### config.mk
export PLATFORM = asap7
export DESIGN_NAME = fp_to_int_pipelined
export DESIGN_NICKNAME = d
export VERILOG_FILES = /design/src/rtl/float_types_pkg.sv /design/src/rtl/fp2int_align_stage.sv /design/src/rtl/fp_to_int_pipelined.sv
export SDC_FILE = /design/constraint.sdc
export NUM_CORES = 1
export LEC_CHECK = 0
export ABC_AREA = 1
export BUFFER_PORTS_ARGS = -buffer_cell BUFx2_ASAP7_75t_R
export CAP_MARGIN = 20
export CORE_MARGIN = 1
export CORE_UTILIZATION = 35
export CORNER = WC
export CTS_BUF_LIST = BUFx16f_ASAP7_75t_R
export DETAILED_ROUTE_END_ITERATION = 6
export PLACE_DENSITY_LB_ADDON = 0.12
export SLEW_MARGIN = 20
export SYNTH_ARGS = -nofsm -noshare
export SYNTH_HDL_FRONTEND = slang
export SYNTH_SLANG_ARGS = --single-unit
export TNS_END_PERCENT = 10
### constraint.sdc
# times in ps, capacitances in fF
create_clock -name clk_i -period 700 [get_ports clk_i]
set_input_delay 0 -clock clk_i [delete_from_list [all_inputs] [get_ports clk_i]]
set_output_delay 0 -clock clk_i [all_outputs]
set_load 1 [all_outputs]
### src/rtl/float_types_pkg.sv
// Shared single-precision float types, conversion status codes and helpers.
package float_types_pkg;

  localparam int unsigned FP_BIAS    = 127;
  localparam int unsigned FP_EXP_MAX = 255;
  localparam int unsigned FP_MANT_W  = 23;

  typedef struct packed {
    logic                 sign;
    logic [7:0]           exp;
    logic [FP_MANT_W-1:0] mant;
  } float_point_num;

  typedef enum logic [1:0] {
    CVT_EXACT   = 2'b00,
    CVT_INEXACT = 2'b01,
    CVT_OVF     = 2'b10,
    CVT_NAN     = 2'b11
  } cvt_status_t;

  // Operand class decided in stage 1 and carried down the pipe
  typedef enum logic [1:0] {
    FP_CLS_NORM,
    FP_CLS_ZERO,
    FP_CLS_INF,
    FP_CLS_NAN
  } fp_cls_t;

  function automatic logic is_nan(input float_point_num f);
    return (f.exp == 8'(FP_EXP_MAX)) && (f.mant != '0);
  endfunction

endpackage

### src/rtl/fp2int_align_stage.sv
// Stage-2 aligner: shifts the 24-bit significand by e-23 into an INT_W+1 bit
// magnitude, extracting guard and sticky bits on right shifts.
module fp2int_align_stage
  import float_types_pkg::*;
#(
  parameter int unsigned INT_W = 32
) (
  input  logic [FP_MANT_W:0] sig_i,
  input  logic signed [9:0]  e_i,
  output logic [INT_W:0]     mag_o,
  output logic               g_o,
  output logic               s_o
);

  localparam int unsigned MW = INT_W + 1;
  // Largest shift whose leading one still lands inside the magnitude
  localparam logic signed [9:0] SH_MAX = 10'(INT_W) - 10'sd23;

  logic signed [9:0] w_sh;
  logic [9:0]        w_rsh;
  logic [47:0]       w_wide;

  // Left shift, right shift with guard/sticky, or saturate the magnitude
  always_comb begin
    w_sh   = e_i - 10'sd23;
    w_rsh  = 10'(-w_sh);
    w_wide = {sig_i, 24'd0} >> w_rsh;
    mag_o  = '0;
    g_o    = 1'b0;
    s_o    = 1'b0;
    if (w_sh > SH_MAX) begin
      mag_o = '1;
    end else if (w_sh >= 10'sd0) begin
      mag_o = MW'(sig_i) << 10'(w_sh);
    end else if (w_sh <= -10'sd25) begin
      s_o = 1'b1;
    end else begin
      mag_o = MW'(w_wide[47:24]);
      g_o   = w_wide[23];
      s_o   = |w_wide[22:0];
    end
  end

endmodule

### src/rtl/fp_to_int_pipelined.sv
// Three-stage float -> signed fixed-point converter with valid/ready stall.
// Define FP2INT_RNE_EN for round-to-nearest-even; default truncates toward zero.
module fp_to_int_pipelined
  import float_types_pkg::*;
#(
  parameter int unsigned INT_W  = 32,
  parameter int unsigned FRAC_W = 0
) (
  input  logic             clk_i,
  input  logic             rst_ni,
  input  float_point_num   a_i,
  input  logic             vld_i,
  output logic             rdy_o,
  output logic [INT_W-1:0] int_o,
  output logic             vld_o,
  input  logic             rdy_i,
  output logic [1:0]       cvt_status_o
);

  localparam int unsigned MW = INT_W + 1;
  localparam logic [MW:0] LIM_N = (MW+1)'(1) << (INT_W - 1);
  localparam logic [MW:0] LIM_P = LIM_N - (MW+1)'(1);
  localparam logic [INT_W-1:0] MAXP = {1'b0, {(INT_W-1){1'b1}}};
  localparam logic [INT_W-1:0] MINN = {1'b1, {(INT_W-1){1'b0}}};

  logic              r_s1_vld, r_s1_sign, r_s1_zinex;
  fp_cls_t           r_s1_cls;
  logic [FP_MANT_W:0] r_s1_sig;
  logic signed [9:0] r_s1_e;

  logic              r_s2_vld, r_s2_sign, r_s2_g, r_s2_s;
  fp_cls_t           r_s2_cls;
  logic [INT_W:0]    r_s2_mag;

  logic              w_ld1, w_ld2, w_ld3;
  fp_cls_t           w_cls;
  logic signed [9:0] w_e;
  logic [INT_W:0]    w_mag;
  logic              w_g, w_s;
  logic [MW:0]       w_mag_r;
  logic              w_ovf;
  logic [INT_W-1:0]  w_res;
  cvt_status_t       w_st;

  // Each stage loads when the stage after it is empty or moving on
  always_comb begin
    w_ld3 = !vld_o || rdy_i;
    w_ld2 = !r_s2_vld || w_ld3;
    w_ld1 = !r_s1_vld || w_ld2;
  end

  assign rdy_o = w_ld1;

  // Stage 1: classify operand and compute unbiased, fraction-adjusted exponent
  always_comb begin
    w_cls = FP_CLS_NORM;
    w_e   = 10'(a_i.exp) - 10'(FP_BIAS) + 10'(FRAC_W);
    if (is_nan(a_i))                        w_cls = FP_CLS_NAN;
    else if (a_i.exp == 8'(FP_EXP_MAX))     w_cls = FP_CLS_INF;
    else if (a_i.exp == '0)                 w_cls = FP_CLS_ZERO;
  end

  // Stage 1 register
  always_ff @(posedge clk_i or negedge rst_ni) begin
    if (!rst_ni) begin
      r_s1_vld   <= 1'b0;
      r_s1_sign  <= 1'b0;
      r_s1_zinex <= 1'b0;
      r_s1_cls   <= FP_CLS_NORM;
      r_s1_sig   <= '0;
      r_s1_e     <= '0;
    end else if (w_ld1) begin
      r_s1_vld <= vld_i;
      if (vld_i) begin
        r_s1_sign  <= a_i.sign;
        r_s1_zinex <= (a_i.mant != '0);
        r_s1_cls   <= w_cls;
        r_s1_sig   <= {1'b1, a_i.mant};
        r_s1_e     <= w_e;
      end
    end
  end

  fp2int_align_stage #(.INT_W(INT_W)) u_align (
    .sig_i (r_s1_sig),
    .e_i   (r_s1_e),
    .mag_o (w_mag),
    .g_o   (w_g),
    .s_o   (w_s)
  );

  // Stage 2 register; zero/denormal collapses to magnitude 0 with sticky = mant!=0
  always_ff @(posedge clk_i or negedge rst_ni) begin
    if (!rst_ni) begin
      r_s2_vld  <= 1'b0;
      r_s2_sign <= 1'b0;
      r_s2_cls  <= FP_CLS_NORM;
      r_s2_mag  <= '0;
      r_s2_g    <= 1'b0;
      r_s2_s    <= 1'b0;
    end else if (w_ld2) begin
      r_s2_vld <= r_s1_vld;
      if (r_s1_vld) begin
        r_s2_sign <= r_s1_sign;
        r_s2_cls  <= r_s1_cls;
        if (r_s1_cls == FP_CLS_ZERO) begin
          r_s2_mag <= '0;
          r_s2_g   <= 1'b0;
          r_s2_s   <= r_s1_zinex;
        end else begin
          r_s2_mag <= w_mag;
          r_s2_g   <= w_g;
          r_s2_s   <= w_s;
        end
      end
    end
  end

`ifdef FP2INT_RNE_EN
  logic w_inc;
  // Stage 3 rounding: nearest, ties to even
  always_comb begin
    w_inc   = r_s2_g && (r_s2_s || r_s2_mag[0]);
    w_mag_r = {1'b0, r_s2_mag} + (MW+1)'(w_inc);
  end
`else
  // Stage 3 rounding: truncate toward zero
  always_comb begin
    w_mag_r = {1'b0, r_s2_mag};
  end
`endif

  // Stage 3: saturate, apply sign, pick status by priority
  always_comb begin
    w_ovf = r_s2_sign ? (w_mag_r > LIM_N) : (w_mag_r > LIM_P);
    w_res = '0;
    w_st  = CVT_EXACT;
    case (r_s2_cls)
      FP_CLS_NAN: begin
        w_res = MAXP;
        w_st  = CVT_NAN;
      end
      FP_CLS_INF: begin
        w_res = r_s2_sign ? MINN : MAXP;
        w_st  = CVT_OVF;
      end
      default: begin
        if (w_ovf) begin
          w_res = r_s2_sign ? MINN : MAXP;
          w_st  = CVT_OVF;
        end else begin
          w_res = r_s2_sign ? INT_W'(~w_mag_r + (MW+1)'(1)) : INT_W'(w_mag_r);
          w_st  = (r_s2_g || r_s2_s) ? CVT_INEXACT : CVT_EXACT;
        end
      end
    endcase
  end

  // Output register; held while the consumer stalls
  always_ff @(posedge clk_i or negedge rst_ni) begin
    if (!rst_ni) begin
      vld_o        <= 1'b0;
      int_o        <= '0;
      cvt_status_o <= 2'b00;
    end else if (w_ld3) begin
      vld_o <= r_s2_vld;
      if (r_s2_vld) begin
        int_o        <= w_res;
        cvt_status_o <= w_st;
      end
    end
  end

endmodule

Word-level counts from Yosys, hierarchy flattened

Index checks and enable logic that the tools add are counted.

Add/sub/neg operators: 4
$lt $le $gt $ge: 5
Equality and inequality tests: 4
Shift-type cells: 2
Mux-type cells: 23
Bitwise gates (word level): 1
Reduce and logical (&&, ||, !) cells: 14

Operator list:

| operator                                                                          | number |
|---|---|
| 33-bit two-way mux                                                                | 3 |
| 32-bit two-way mux                                                                | 3 |
| 32-bit one-hot mux with 2 select lines                                            | 1 |
| 48-bit by 10-bit >> shifter with 48-bit output                                    | 1 |
| 33-bit by 31-bit greater-than comparator with 1-bit output, second input constant | 1 |
| 33-bit by 32-bit greater-than comparator with 1-bit output, second input constant | 1 |
| 24-bit by 10-bit << shifter with 33-bit output                                    | 1 |
| 32-bit by 1-bit adder with 32-bit output, second input constant                   | 1 |
| 32-bit NOT                                                                        | 1 |
| 24-bit two-way mux                                                                | 1 |
| 23-bit nonzero test                                                               | 1 |
| 23-bit OR reduction                                                               | 1 |
| 1-bit two-way mux                                                                 | 11 |
| 10-bit by 1-bit >= comparator with 1-bit output, second input constant            | 1 |
| 10-bit by 5-bit greater-than comparator with 1-bit output, second input constant  | 1 |
| 10-bit by 6-bit <= comparator with 1-bit output, second input constant            | 1 |
| 10-bit negation                                                                   | 1 |
| 10-bit by 6-bit subtractor with 10-bit output, second input constant              | 1 |
| 8-bit by 7-bit subtractor with 9-bit output, second input constant                | 1 |
| 8-bit equality test, second input constant                                        | 1 |
| 8-bit zero test                                                                   | 1 |
| 2-bit two-way mux                                                                 | 3 |
| 2-bit AND reduction                                                               | 3 |
| 2-bit equality test, second input constant                                        | 2 |
| other kinds (5)                                                                   | 10 |

Bits in registers: 113
Bits of input ports: 36
Output and inout bits: 36
Word-level logic and storage cells: 68

Longest topological paths before layout

Gate-level depths: netlist (run 1).

Depth after elaboration: 8
Gate-level depth with buffers: 21
Mapped depth without buffers: 19

Modules after synthesis

Synthesis (run 1) repeated with hierarchy kept, for this count alone.

Cells, all modules: 1,495
Area, all modules: 171.607 um2

By module, submodules not included:

| module              | instances | cells an instance | area each (um2) | sequential area each (um2) |
|---|---|---|---|---|
| fp_to_int_pipelined | 1         | 684               | 92.787          | 42.457 |
| fp2int_align_stage  | 1         | 811               | 78.819          | 0.000 |

Worst setup path after synthesis (run 1)

OpenSTA, ideal clock, no wires.

Path kind: flip-flop to flip-flop
Start point: register r_s1_e[0]
End point: register r_s2_s
Setup time: 36.5 ps
Arrival time: 671.7 ps
Required time: 663.5 ps
Setup slack: -8.2 ps
Cell stages (with the launch flop): 19
Buffers on the path: 1
Period minus slack after synthesis: 708.2 ps
Path through: DFFASRHQNx1 > NOR2x2 > NAND2x2 > AOI21x1 > OAI21x1 > AOI21x1 > BUFx6f > OAI21x1 > NAND2x1 > AOI21x1 > OAI21x1 > AOI21x1 > NOR2x1 > NOR3x1 > NAND3x1 > OAI21x1 > NAND2x1 > AOI21x1 > OAI21x1

Word-level cells in the longest chain between the ends: 8
Elaborated cells on any way between the ends: 11
Classes of those cells: add/sub (2); order compare (3); shift (1); mux (4); reduce/logical (1)

Ends and longest elaborated chain:

| item                                              | RTL line                   | text |
|---|---|---|
| start, declared                                   | fp_to_int_pipelined.sv:29  | `logic signed [9:0] r_s1_e;` |
| start signal, assigned                            | fp_to_int_pipelined.sv:79  | `r_s1_e <= w_e;` |
| 10-bit by 6-bit subtractor with 10-bit output (*) | fp2int_align_stage.sv:25   | `w_sh = e_i - 10'sd23;` |
| 10-bit negation                                   | fp2int_align_stage.sv:26   | `w_rsh = 10'(-w_sh);` |
| 48-bit by 10-bit >> shifter with 48-bit output    | fp2int_align_stage.sv:27   | `w_wide = {sig_i, 24'd0} >> w_rsh;` |
| 23-bit OR reduction                               | fp2int_align_stage.sv:40   | `s_o = \|w_wide[22:0];` |
| 1-bit two-way mux                                 | fp2int_align_stage.sv:35   | `end else if (w_sh <= -10'sd25) begin` |
| 1-bit two-way mux                                 | fp2int_align_stage.sv:33   | `end else if (w_sh >= 10'sd0) begin` |
| 1-bit two-way mux (*)                             | fp2int_align_stage.sv:31   | `if (w_sh > SH_MAX) begin` |
| 1-bit two-way mux (*)                             | fp_to_int_pipelined.sv:106 | `if (r_s1_cls == FP_CLS_ZERO) begin` |
| end signal, assigned                              | fp_to_int_pipelined.sv:109 | `r_s2_s <= r_s1_zinex;` |
| end signal, assigned                              | fp_to_int_pipelined.sv:113 | `r_s2_s <= w_s;` |
| end, declared                                     | fp_to_int_pipelined.sv:31  | `logic r_s2_vld, r_s2_sign, r_s2_g, r_s2_s;` |

Every way passes the cells marked *; elsewhere a longest branch is shown, timed or not.
A chain may end at the register's enable or synchronous reset.

Worst setup path after layout (run 1)

Start point: register r_s1_e[5]
End point: register r_s2_mag[0]

Word-level cells in the longest chain between the ends: 7
Elaborated cells on any way between the ends: 11
Classes of those cells: add/sub (2); order compare (3); shift (2); mux (4)

Ends and longest elaborated chain:

| item                                              | RTL line                   | text |
|---|---|---|
| 10-bit by 6-bit subtractor with 10-bit output (*) | fp2int_align_stage.sv:25   |  |
| 10-bit negation                                   | fp2int_align_stage.sv:26   |  |
| 48-bit by 10-bit >> shifter with 48-bit output    | fp2int_align_stage.sv:27   |  |
| 24-bit two-way mux                                | fp2int_align_stage.sv:35   |  |
| 33-bit two-way mux                                | fp2int_align_stage.sv:33   |  |
| 33-bit two-way mux (*)                            | fp2int_align_stage.sv:31   |  |
| 33-bit two-way mux (*)                            | fp_to_int_pipelined.sv:106 |  |
| end signal, assigned                              | fp_to_int_pipelined.sv:111 | `r_s2_mag <= w_mag;` |
| end, declared                                     | fp_to_int_pipelined.sv:33  | `logic [INT_W:0] r_s2_mag;` |

Marks and branches as above.

==> results of run 1 <==
[cells in the final DEF, fill, tap and decap left out, types with 8 or more instances in the layout]
| master | n |
|---|---|
| BUFx2 | 248 |
| NAND2x1 | 154 |
| INVx1 | 152 |
| OAI21x1 | 142 |
| AO21x1 | 140 |
| AOI21x1 | 133 |
| NOR2x1 | 131 |
| DFFASRHQNx1 | 112 |
| TIEHIx1 | 112 |
| AND2x2 | 58 |
| AND3x1 | 58 |
| AOI22x1 | 38 |
| BUFx3 | 34 |
| BUFx6f | 32 |
| OA21x2 | 28 |
| XOR2x2 | 24 |
| OR3x1 | 21 |
| NAND3x1 | 16 |
| OAI22x1 | 15 |
| AND4x1 | 11 |
| AO22x1 | 11 |
| BUFx16f | 10 |
| AO221x1 | 8 |
[area by class of cell]
| type | count | area share (%) |
|---|---|---|
| clock buffers | 9 | 1.44 |
| clock inverters | 7 | 0.764 |
| inverters | 159 | 3.55 |
| multi-input cells | 1042 | 54.6 |
| flip-flops and latches | 112 | 21.2 |
| well taps | 160 | 2.33 |
| tie cells | 112 | 2.44 |
| repair buffers | 324 | 13.7 |
[worst min-delay path by stage]
stage          cells after the start  slack (ps)                     endpoint
5_1_grt                            4           1      r_s1_sig[7]$_DFFE_PN0P_
4_1_cts                            4        0.08      r_s1_sig[8]$_DFFE_PN0P_
3_3_place_gp                       2          21            vld_o$_DFFE_PN0P_
3_5_place_dp                       2          22            vld_o$_DFFE_PN0P_
6_report                           4           3        int_o[13]$_DFFE_PN0P_
2_1_floorplan                      0         -28  cvt_status_o[0]$_DFFE_PN0P_
[logic make-up after synthesis]
kind of cell              Yosys count
DFF                               112
xor gates and xnor gates           30
AOI/OAI and AO/OA                 527
buffers and inverters             257
and+or+nand+nor                   485
other                               1
[power groups by stage]
stage	Clock [mW]	Sequential [mW]	Combinational [mW]
2_1_floorplan	0	0.231	0.477
3_3_place_gp	0	0.239	0.617
3_5_place_dp	0	0.239	0.618
4_1_cts	0.141	0.236	0.630
5_1_grt	0.146	0.239	0.663
6_report	0.140	0.235	0.627
[metal layers]
metal  vias up  routed length (um)
M1        5344                   -
M2        7509                1800
M3         400                2330
M4          38                 193
M5           0                  57
M6           0                   0
M7           -                   0
[worst max-delay path, cell delays in order (launching register included)]
cell and delay [ps]:
DFFASRHQNx1 94, BUFx3 45, NAND2x2 26, NOR2x1 23, AOI21x1 45, NOR3x1 34, OAI21x1 47, BUFx6f 48
AOI21x1 33, NAND2x1 45, NAND3x1 24, AOI21x1 24, OAI21x1 25, NAND2x1 38, BUFx3 34, NOR2x1 15
AO21x1 39, AO21x1 36, AO22x1 40
[state kept, by name (all words and copies together) (netlist names)]
| name | count |
|---|---|
| r_s2_sign | 1 |
| int_o | 32 |
| r_s1_cls | 2 |
| r_s2_cls | 2 |
| r_s1_vld | 1 |
| r_s2_s | 1 |
| r_s2_g | 1 |
| r_s1_e | 9 |
| vld_o | 1 |
| r_s2_mag | 33 |
| r_s1_zinex | 1 |
| r_s1_sig | 24 |
| cvt_status_o | 2 |
| r_s1_sign | 1 |
| r_s2_vld | 1 |
[timing repair]
item,CTS,global route
setup endpoints to repair,33,36
pin swaps,25,3
gates cloned,1,0
setup buffers,11,1
hold buffers,57,0
hold endpoints to repair,76,0
==> out/qor.yml, run 1 <==
critical_path:
  crit_start: "r_s1_e[5]$_DFFE_PN0P_"
  ff2ff_path_depth: 18
  r2r_end: "r_s2_mag[0]$_DFFE_PN0P_"
  reg2reg_from: "r_s1_e[5]$_DFFE_PN0P_"
  crit_required_ps: 762
  cp-endpoint: "r_s2_mag[0]$_DFFE_PN0P_"
  ff2ff_setup_slack_ps: -34
  worstPathArrival_ps: 796
  worstSetupStartpointType: "flop"
  critical_path_class: "flop to flop"
  crit_fanout: 7
  end_kind: "flop"
timing:
  slew_headroom_pct: 30.6
  hold_slack_ps: 2.91
  fmax_mhz: 1360
  rsz0062_at_grt: "true"
  drv_slew: 0
  worst_pin_slew_ps: 222
  setup_viol: 23
  setup_ws_ps: -34.1
  fin_crit_ps: 734
  tns_ps: -246
  fin_skew_ps: 6.69
  hold_viol_final: 0
  timing.final.crit_share_pct: 105
global_route:
  top_usage_layer: "M2"
  grt_util_m3_pct: 20.8
  grt_max_degree: 74
  m2_usage_pct: 22.0
  grt_pass1_wl_mm: 6.78
  grt_usage_pct: 9.52
  first_global_vias: 12400
  m4_usage_pct: 1.90
  gr-total-overflow: 0
synth:
  synth_compound_area_share_pct: 35.5
  ys.warnings.count: 1
  synthXorXnorAreaFrac_pct: 2.89
  seq_area_frac_synth_pct: 25.5
  synth_top_area_share_pct: 25.5
  synth-simple-area-share_pct: 27.2
  yosys-top-cells-count: "157 x INVx1, 155 x NAND2x1, 142 x OAI21x1"
  synth_comb_area_leader: "compound AO/OA/AOI/OAI gates"
  netlist_instances: 1412
  synth_top_area_cell: "DFFASRHQNx1"
  synth-seq-cells: 112
  yosys.area_share.adder_pct: 0
  avgSynthCellArea_um2: 0.118
  yosysMostFrequentCell: "INVx1"
  synth_top_flop_cell: "DFFASRHQNx1"
  async_flop_share_pct: 100
  synth_cell_types: 42
  ys_top_cells_by_area: "DFFASRHQNx1 25%, OAI21x1 9.9%, AOI21x1 9.3%, NAND2x1 8.1%, AO21x1 7.4%"
  syn_area_um2: 167
detailed_routing:
  ant_nets: 0
  drtIter0Drc: 244
  drtPass1Iterations: 4
  drc_errors: 0
  avgViaCountPerCell: 6.90
  num_vias: 13300
  wl_per_cell_um: 2.27
  wl_mm: 4.37
final_layout:
  n_antenna_cell: 0
  fillers: 2576
  multiInputGateArea_um2: 109
  layout-drive-gt1-share_pct: 28.0
  instances_no_fill: 1925
  fin_nets: 1796
  fin_util_pct: 42.6
  syn_to_final_growth_pct: 20.3
  seq_area_um2: 42.5
  final_area_um2: 200
floorplan:
  fp.dieH_um: 23.8
  placementRows: 80
  start_util_pct: 35.4
  die_w_um: 23.8
  ios: 72
  die_area_um2: 567
  coreArea_um2: 470
cts:
  clock_latency_ps: 73
  htreeDepth: 3
  cts.path.max_buffers: 2
  clkSinkCount: 112
  cts_tree: "built"
  clockRootBuffer: "BUFx16f"
  numCtsBuffers: 9
  clk_pin_slew_worst_paths_ps: 21
placed_design:
  dp_cells: 1838
  pre_cts_ws_ps: -46.7
  routabilityCongestion: 0.579
  io_buffers: 71
  post_dp_cell_area_um2: 190
  dp_hpwl_mm: 3.56
power_and_ir_drop:
  p_clk_share_pct: 13.9
  powerDensity_nw_per_um2: 5000
  power_mw: 1.00
  seq_power_share_pct: 23.4
  p_int_mw: 0.554
  leakage_nw: 1980
  p_comb_share_pct: 62.6
  swShare_pct: 44.6
  p_switching_mw: 0.446
  vdd_drop_max_mv: 3.60
worst_hold_path:
  hold_path.class: "input pin to async pin"
outcome:
  violations: "negative setup slack"
  status: "finished with violations"
flow_run:
  maxCapViolCount: 0
Note: power is estimated with default switching activity, not from simulation.
==> run 2: changes to the inputs <==
--- a/config.mk
+++ b/config.mk
@@ -8,6 +8,8 @@
 export ABC_AREA = 1
 export BUFFER_PORTS_ARGS = -buffer_cell BUFx2_ASAP7_75t_R
 export CAP_MARGIN = 20
+export CELL_PAD_IN_SITES_DETAIL_PLACEMENT = 2
+export CELL_PAD_IN_SITES_GLOBAL_PLACEMENT = 2
 export CORE_MARGIN = 1
 export CORE_UTILIZATION = 35
 export CORNER = WC
==> out/qor.yml, run 2 (synthesis gave the netlist of run 1 again) <==
timing:
  tns_ps: -644  # -398 ps
  slew_headroom_pct: 30.3  # -0.24 points
  setup_ws_ps: -43.0  # -8.90 ps
  fin_skew_ps: 6.53  # -0.158 ps
  timing.final.crit_share_pct: 106  # +1.3 points
  hold_viol_final: 0  # unchanged
  drv_slew: 0  # unchanged
  worst_pin_slew_ps: 223  # +0.764 ps
  rsz0062_at_grt: "true"
  hold_slack_ps: 4.23  # +1.32 ps
  fin_crit_ps: 743  # +8.90 ps
  fmax_mhz: 1350  # -1.2%
  setup_viol: 33  # +43%
floorplan:
  die_area_um2: 567  # unchanged
  ios: 72  # unchanged
  placementRows: 80  # unchanged
  die_w_um: 23.8  # unchanged
  coreArea_um2: 470  # unchanged
  start_util_pct: 35.4  # unchanged
  fp.dieH_um: 23.8  # unchanged
placed_design:
  pre_cts_ws_ps: -70.0  # -23.3 ps
  routabilityCongestion: 0.570  # -1.6%
  io_buffers: 71  # unchanged
  post_dp_cell_area_um2: 189  # -0.11%
  dp_cells: 1839  # +0.054%
  dp_hpwl_mm: 3.90  # +9.6%
final_layout:
  fillers: 3171  # +23%
  layout-drive-gt1-share_pct: 27.9  # -0.13 points
  n_antenna_cell: 0  # unchanged
  top_register: "r_s2_mag"
  instances_no_fill: 1926  # +0.052%
  fin_nets: 1797  # +0.056%
  fin_util_pct: 42.5  # -0.14 points
  final_area_um2: 200  # -0.33%
  final_common_cell: "BUFx2"
  reg_top3: "r_s2_mag (33), int_o (32), r_s1_sig (24)"
  final_cell_mix: "244 x BUFx2, 154 x INVx1, 153 x NAND2x1, 142 x OAI21x1, 140 x AO21x1"
  largest_reg_flops: 33  # unchanged
  syn_to_final_growth_pct: 19.9
critical_path:
  worstSetupStartpointType: "flop"
  ff2ff_setup_slack_ps: -43  # -9 ps
  crit_fanout: 15  # +8
  end_kind: "flop"
  worstPathArrival_ps: 782  # -14 ps
  ff2ff_path_depth: 19  # +1
  r2r_end: "r_s2_s$_DFFE_PN0P_"
  crit_required_ps: 739  # -23 ps
  reg2reg_from: "r_s1_e[3]$_DFFE_PN0P_"
  critical_path_class: "flop to flop"
power_and_ir_drop:
  p_clk_share_pct: 13.7  # -0.2 points
  seq_power_share_pct: 23.4  # about the same
  power_mw: 1.00  # +0.23%
  p_comb_share_pct: 62.9  # +0.3 points
  p_int_mw: 0.551  # -0.43%
  vdd_drop_max_mv: 2.39  # -34%
  powerDensity_nw_per_um2: 5030  # +0.56%
  leakage_nw: 1980  # +0.10%
  swShare_pct: 44.9  # +0.36 points
  p_switching_mw: 0.451  # +1.0%
detailed_routing:
  ant_nets: 0  # unchanged
  drtPass1Iterations: 4  # unchanged
  drtIter0Drc: 202  # -17%
  drc_errors: 0  # unchanged
  wl_m4_um: 168  # -13%
  wl_m2_mm: 1.93  # +7.2%
  wl_per_cell_um: 2.47  # +8.9%
  wl_mm: 4.77  # +8.9%
  num_vias: 13400  # +0.91%
  avgViaCountPerCell: 6.96  # +0.86%
  routed-wl-m3_mm: 2.61  # +12%
cts:
  cts_tree: "built"
  numCtsBuffers: 9  # unchanged
  htreeDepth: 3  # unchanged
  clockRootBuffer: "BUFx16f"
  cts.path.max_buffers: 2  # unchanged
  clock_latency_ps: 73  # about the same
  clkSinkCount: 112  # unchanged
  clk_pin_slew_worst_paths_ps: 21  # about the same
global_route:
  first_global_vias: 13200  # +6.7%
  grt_pass1_wl_mm: 7.36  # +8.6%
  gr-total-overflow: 0  # unchanged
  grt_usage_pct: 10.3  # +0.82 points
  grt_max_degree: 71  # -4.1%
outcome:
  violations: "negative setup slack"
  status: "finished with violations"
flow_run:
  maxCapViolCount: 0  # unchanged
worst_hold_path:
  hold_path.class: "input pin to async pin"
run 2: cell types whose count changed in the layout (fill, tap and decap cells not counted), sizes merged:
cell,change
INV,+2
CKINVDC,-2
BUF,+1
run 2: layout make-up:
| type | instances | area [um2] | share of cell area [%] |
|---|---|---|---|
| Multi-Input combinational cell | 1042 | 109 | 54.8 |
| Sequential cell | 112 | 42.5 | 21.3 |
| Timing Repair Buffer | 325 | 27.2 | 13.6 |
| Inverter | 159 | 7.10 | 3.55 |
| Tie cell | 112 | 4.90 | 2.45 |
| Tap cell | 160 | 4.67 | 2.34 |
| Clock buffer | 9 | 2.89 | 1.44 |
| Clock inverter | 7 | 1.06 | 0.533 |
run 2: layer usage:
metal  share of wire [%]  global-route usage (%)  vias up
M1                     -                       -     5345
M3                    55                    23.7      327
M2                    40                    22.9     7700
M5                   1.3                    1.67        0
M4                   3.5                    1.31       40
M6                     0                       0        0
M7                     0                       0        -
run 2: worst max path at each step:
stage / startpoint / endpoint / slack [ps] / cells past startpoint
floorplan: r_s1_e[0]$_DFFE_PN0P_ / r_s2_s$_DFFE_PN0P_ / -6 / 18
global placement: r_s1_e[4]$_DFFE_PN0P_ / r_s2_s$_DFFE_PN0P_ / -59 / 19
detailed placement: r_s1_e[4]$_DFFE_PN0P_ / r_s2_s$_DFFE_PN0P_ / -70 / 19
CTS: r_s1_e[4]$_DFFE_PN0P_ / r_s2_s$_DFFE_PN0P_ / -41 / 20
global route: r_s1_e[1]$_DFFE_PN0P_ / r_s2_s$_DFFE_PN0P_ / -70 / 19
finish: r_s1_e[3]$_DFFE_PN0P_ / r_s2_s$_DFFE_PN0P_ / -43 / 19
run 2: timing repair:
action / CTS / global route
endpoints found under the setup margin: 35 / 35
gates cloned: 1 / 1
endpoints found under the hold margin: 78 / 0
pin swaps: 26 / 15
setup buffers: 14 / 1
hold buffers: 54 / 0
run 2: worst max-delay path, cell delays in order (launching register included):
cell and delay [ps]:
DFFASRHQNx1 118, INVx3 32, NOR2x1 26, AOI21x1 44, OAI21x1 39, AOI21x1 30, BUFx6f 43, OAI21x1 29
BUFx3 36, NOR2x1 16, OAI21x1 20, AOI21x1 32, OAI21x1 27, NAND2x1 36, NOR3x1 44, NAND3x1 31
OAI21x1 20, NAND2x1 29, AOI21x1 22, OAI21x1 19
run 2: power groups by stage:
| stage | logic [mW] | registers [mW] | clock network (mW) |
|---|---|---|---|
| 6_report | 0.632 | 0.235 | 0.137 |
| 3_5_place_dp | 0.619 | 0.240 | 0 |
| 5_1_grt | 0.666 | 0.239 | 0.146 |
| 4_1_cts | 0.634 | 0.236 | 0.141 |
| 3_3_place_gp | 0.613 | 0.239 | 0 |
| 2_1_floorplan | 0.477 | 0.231 | 0 |
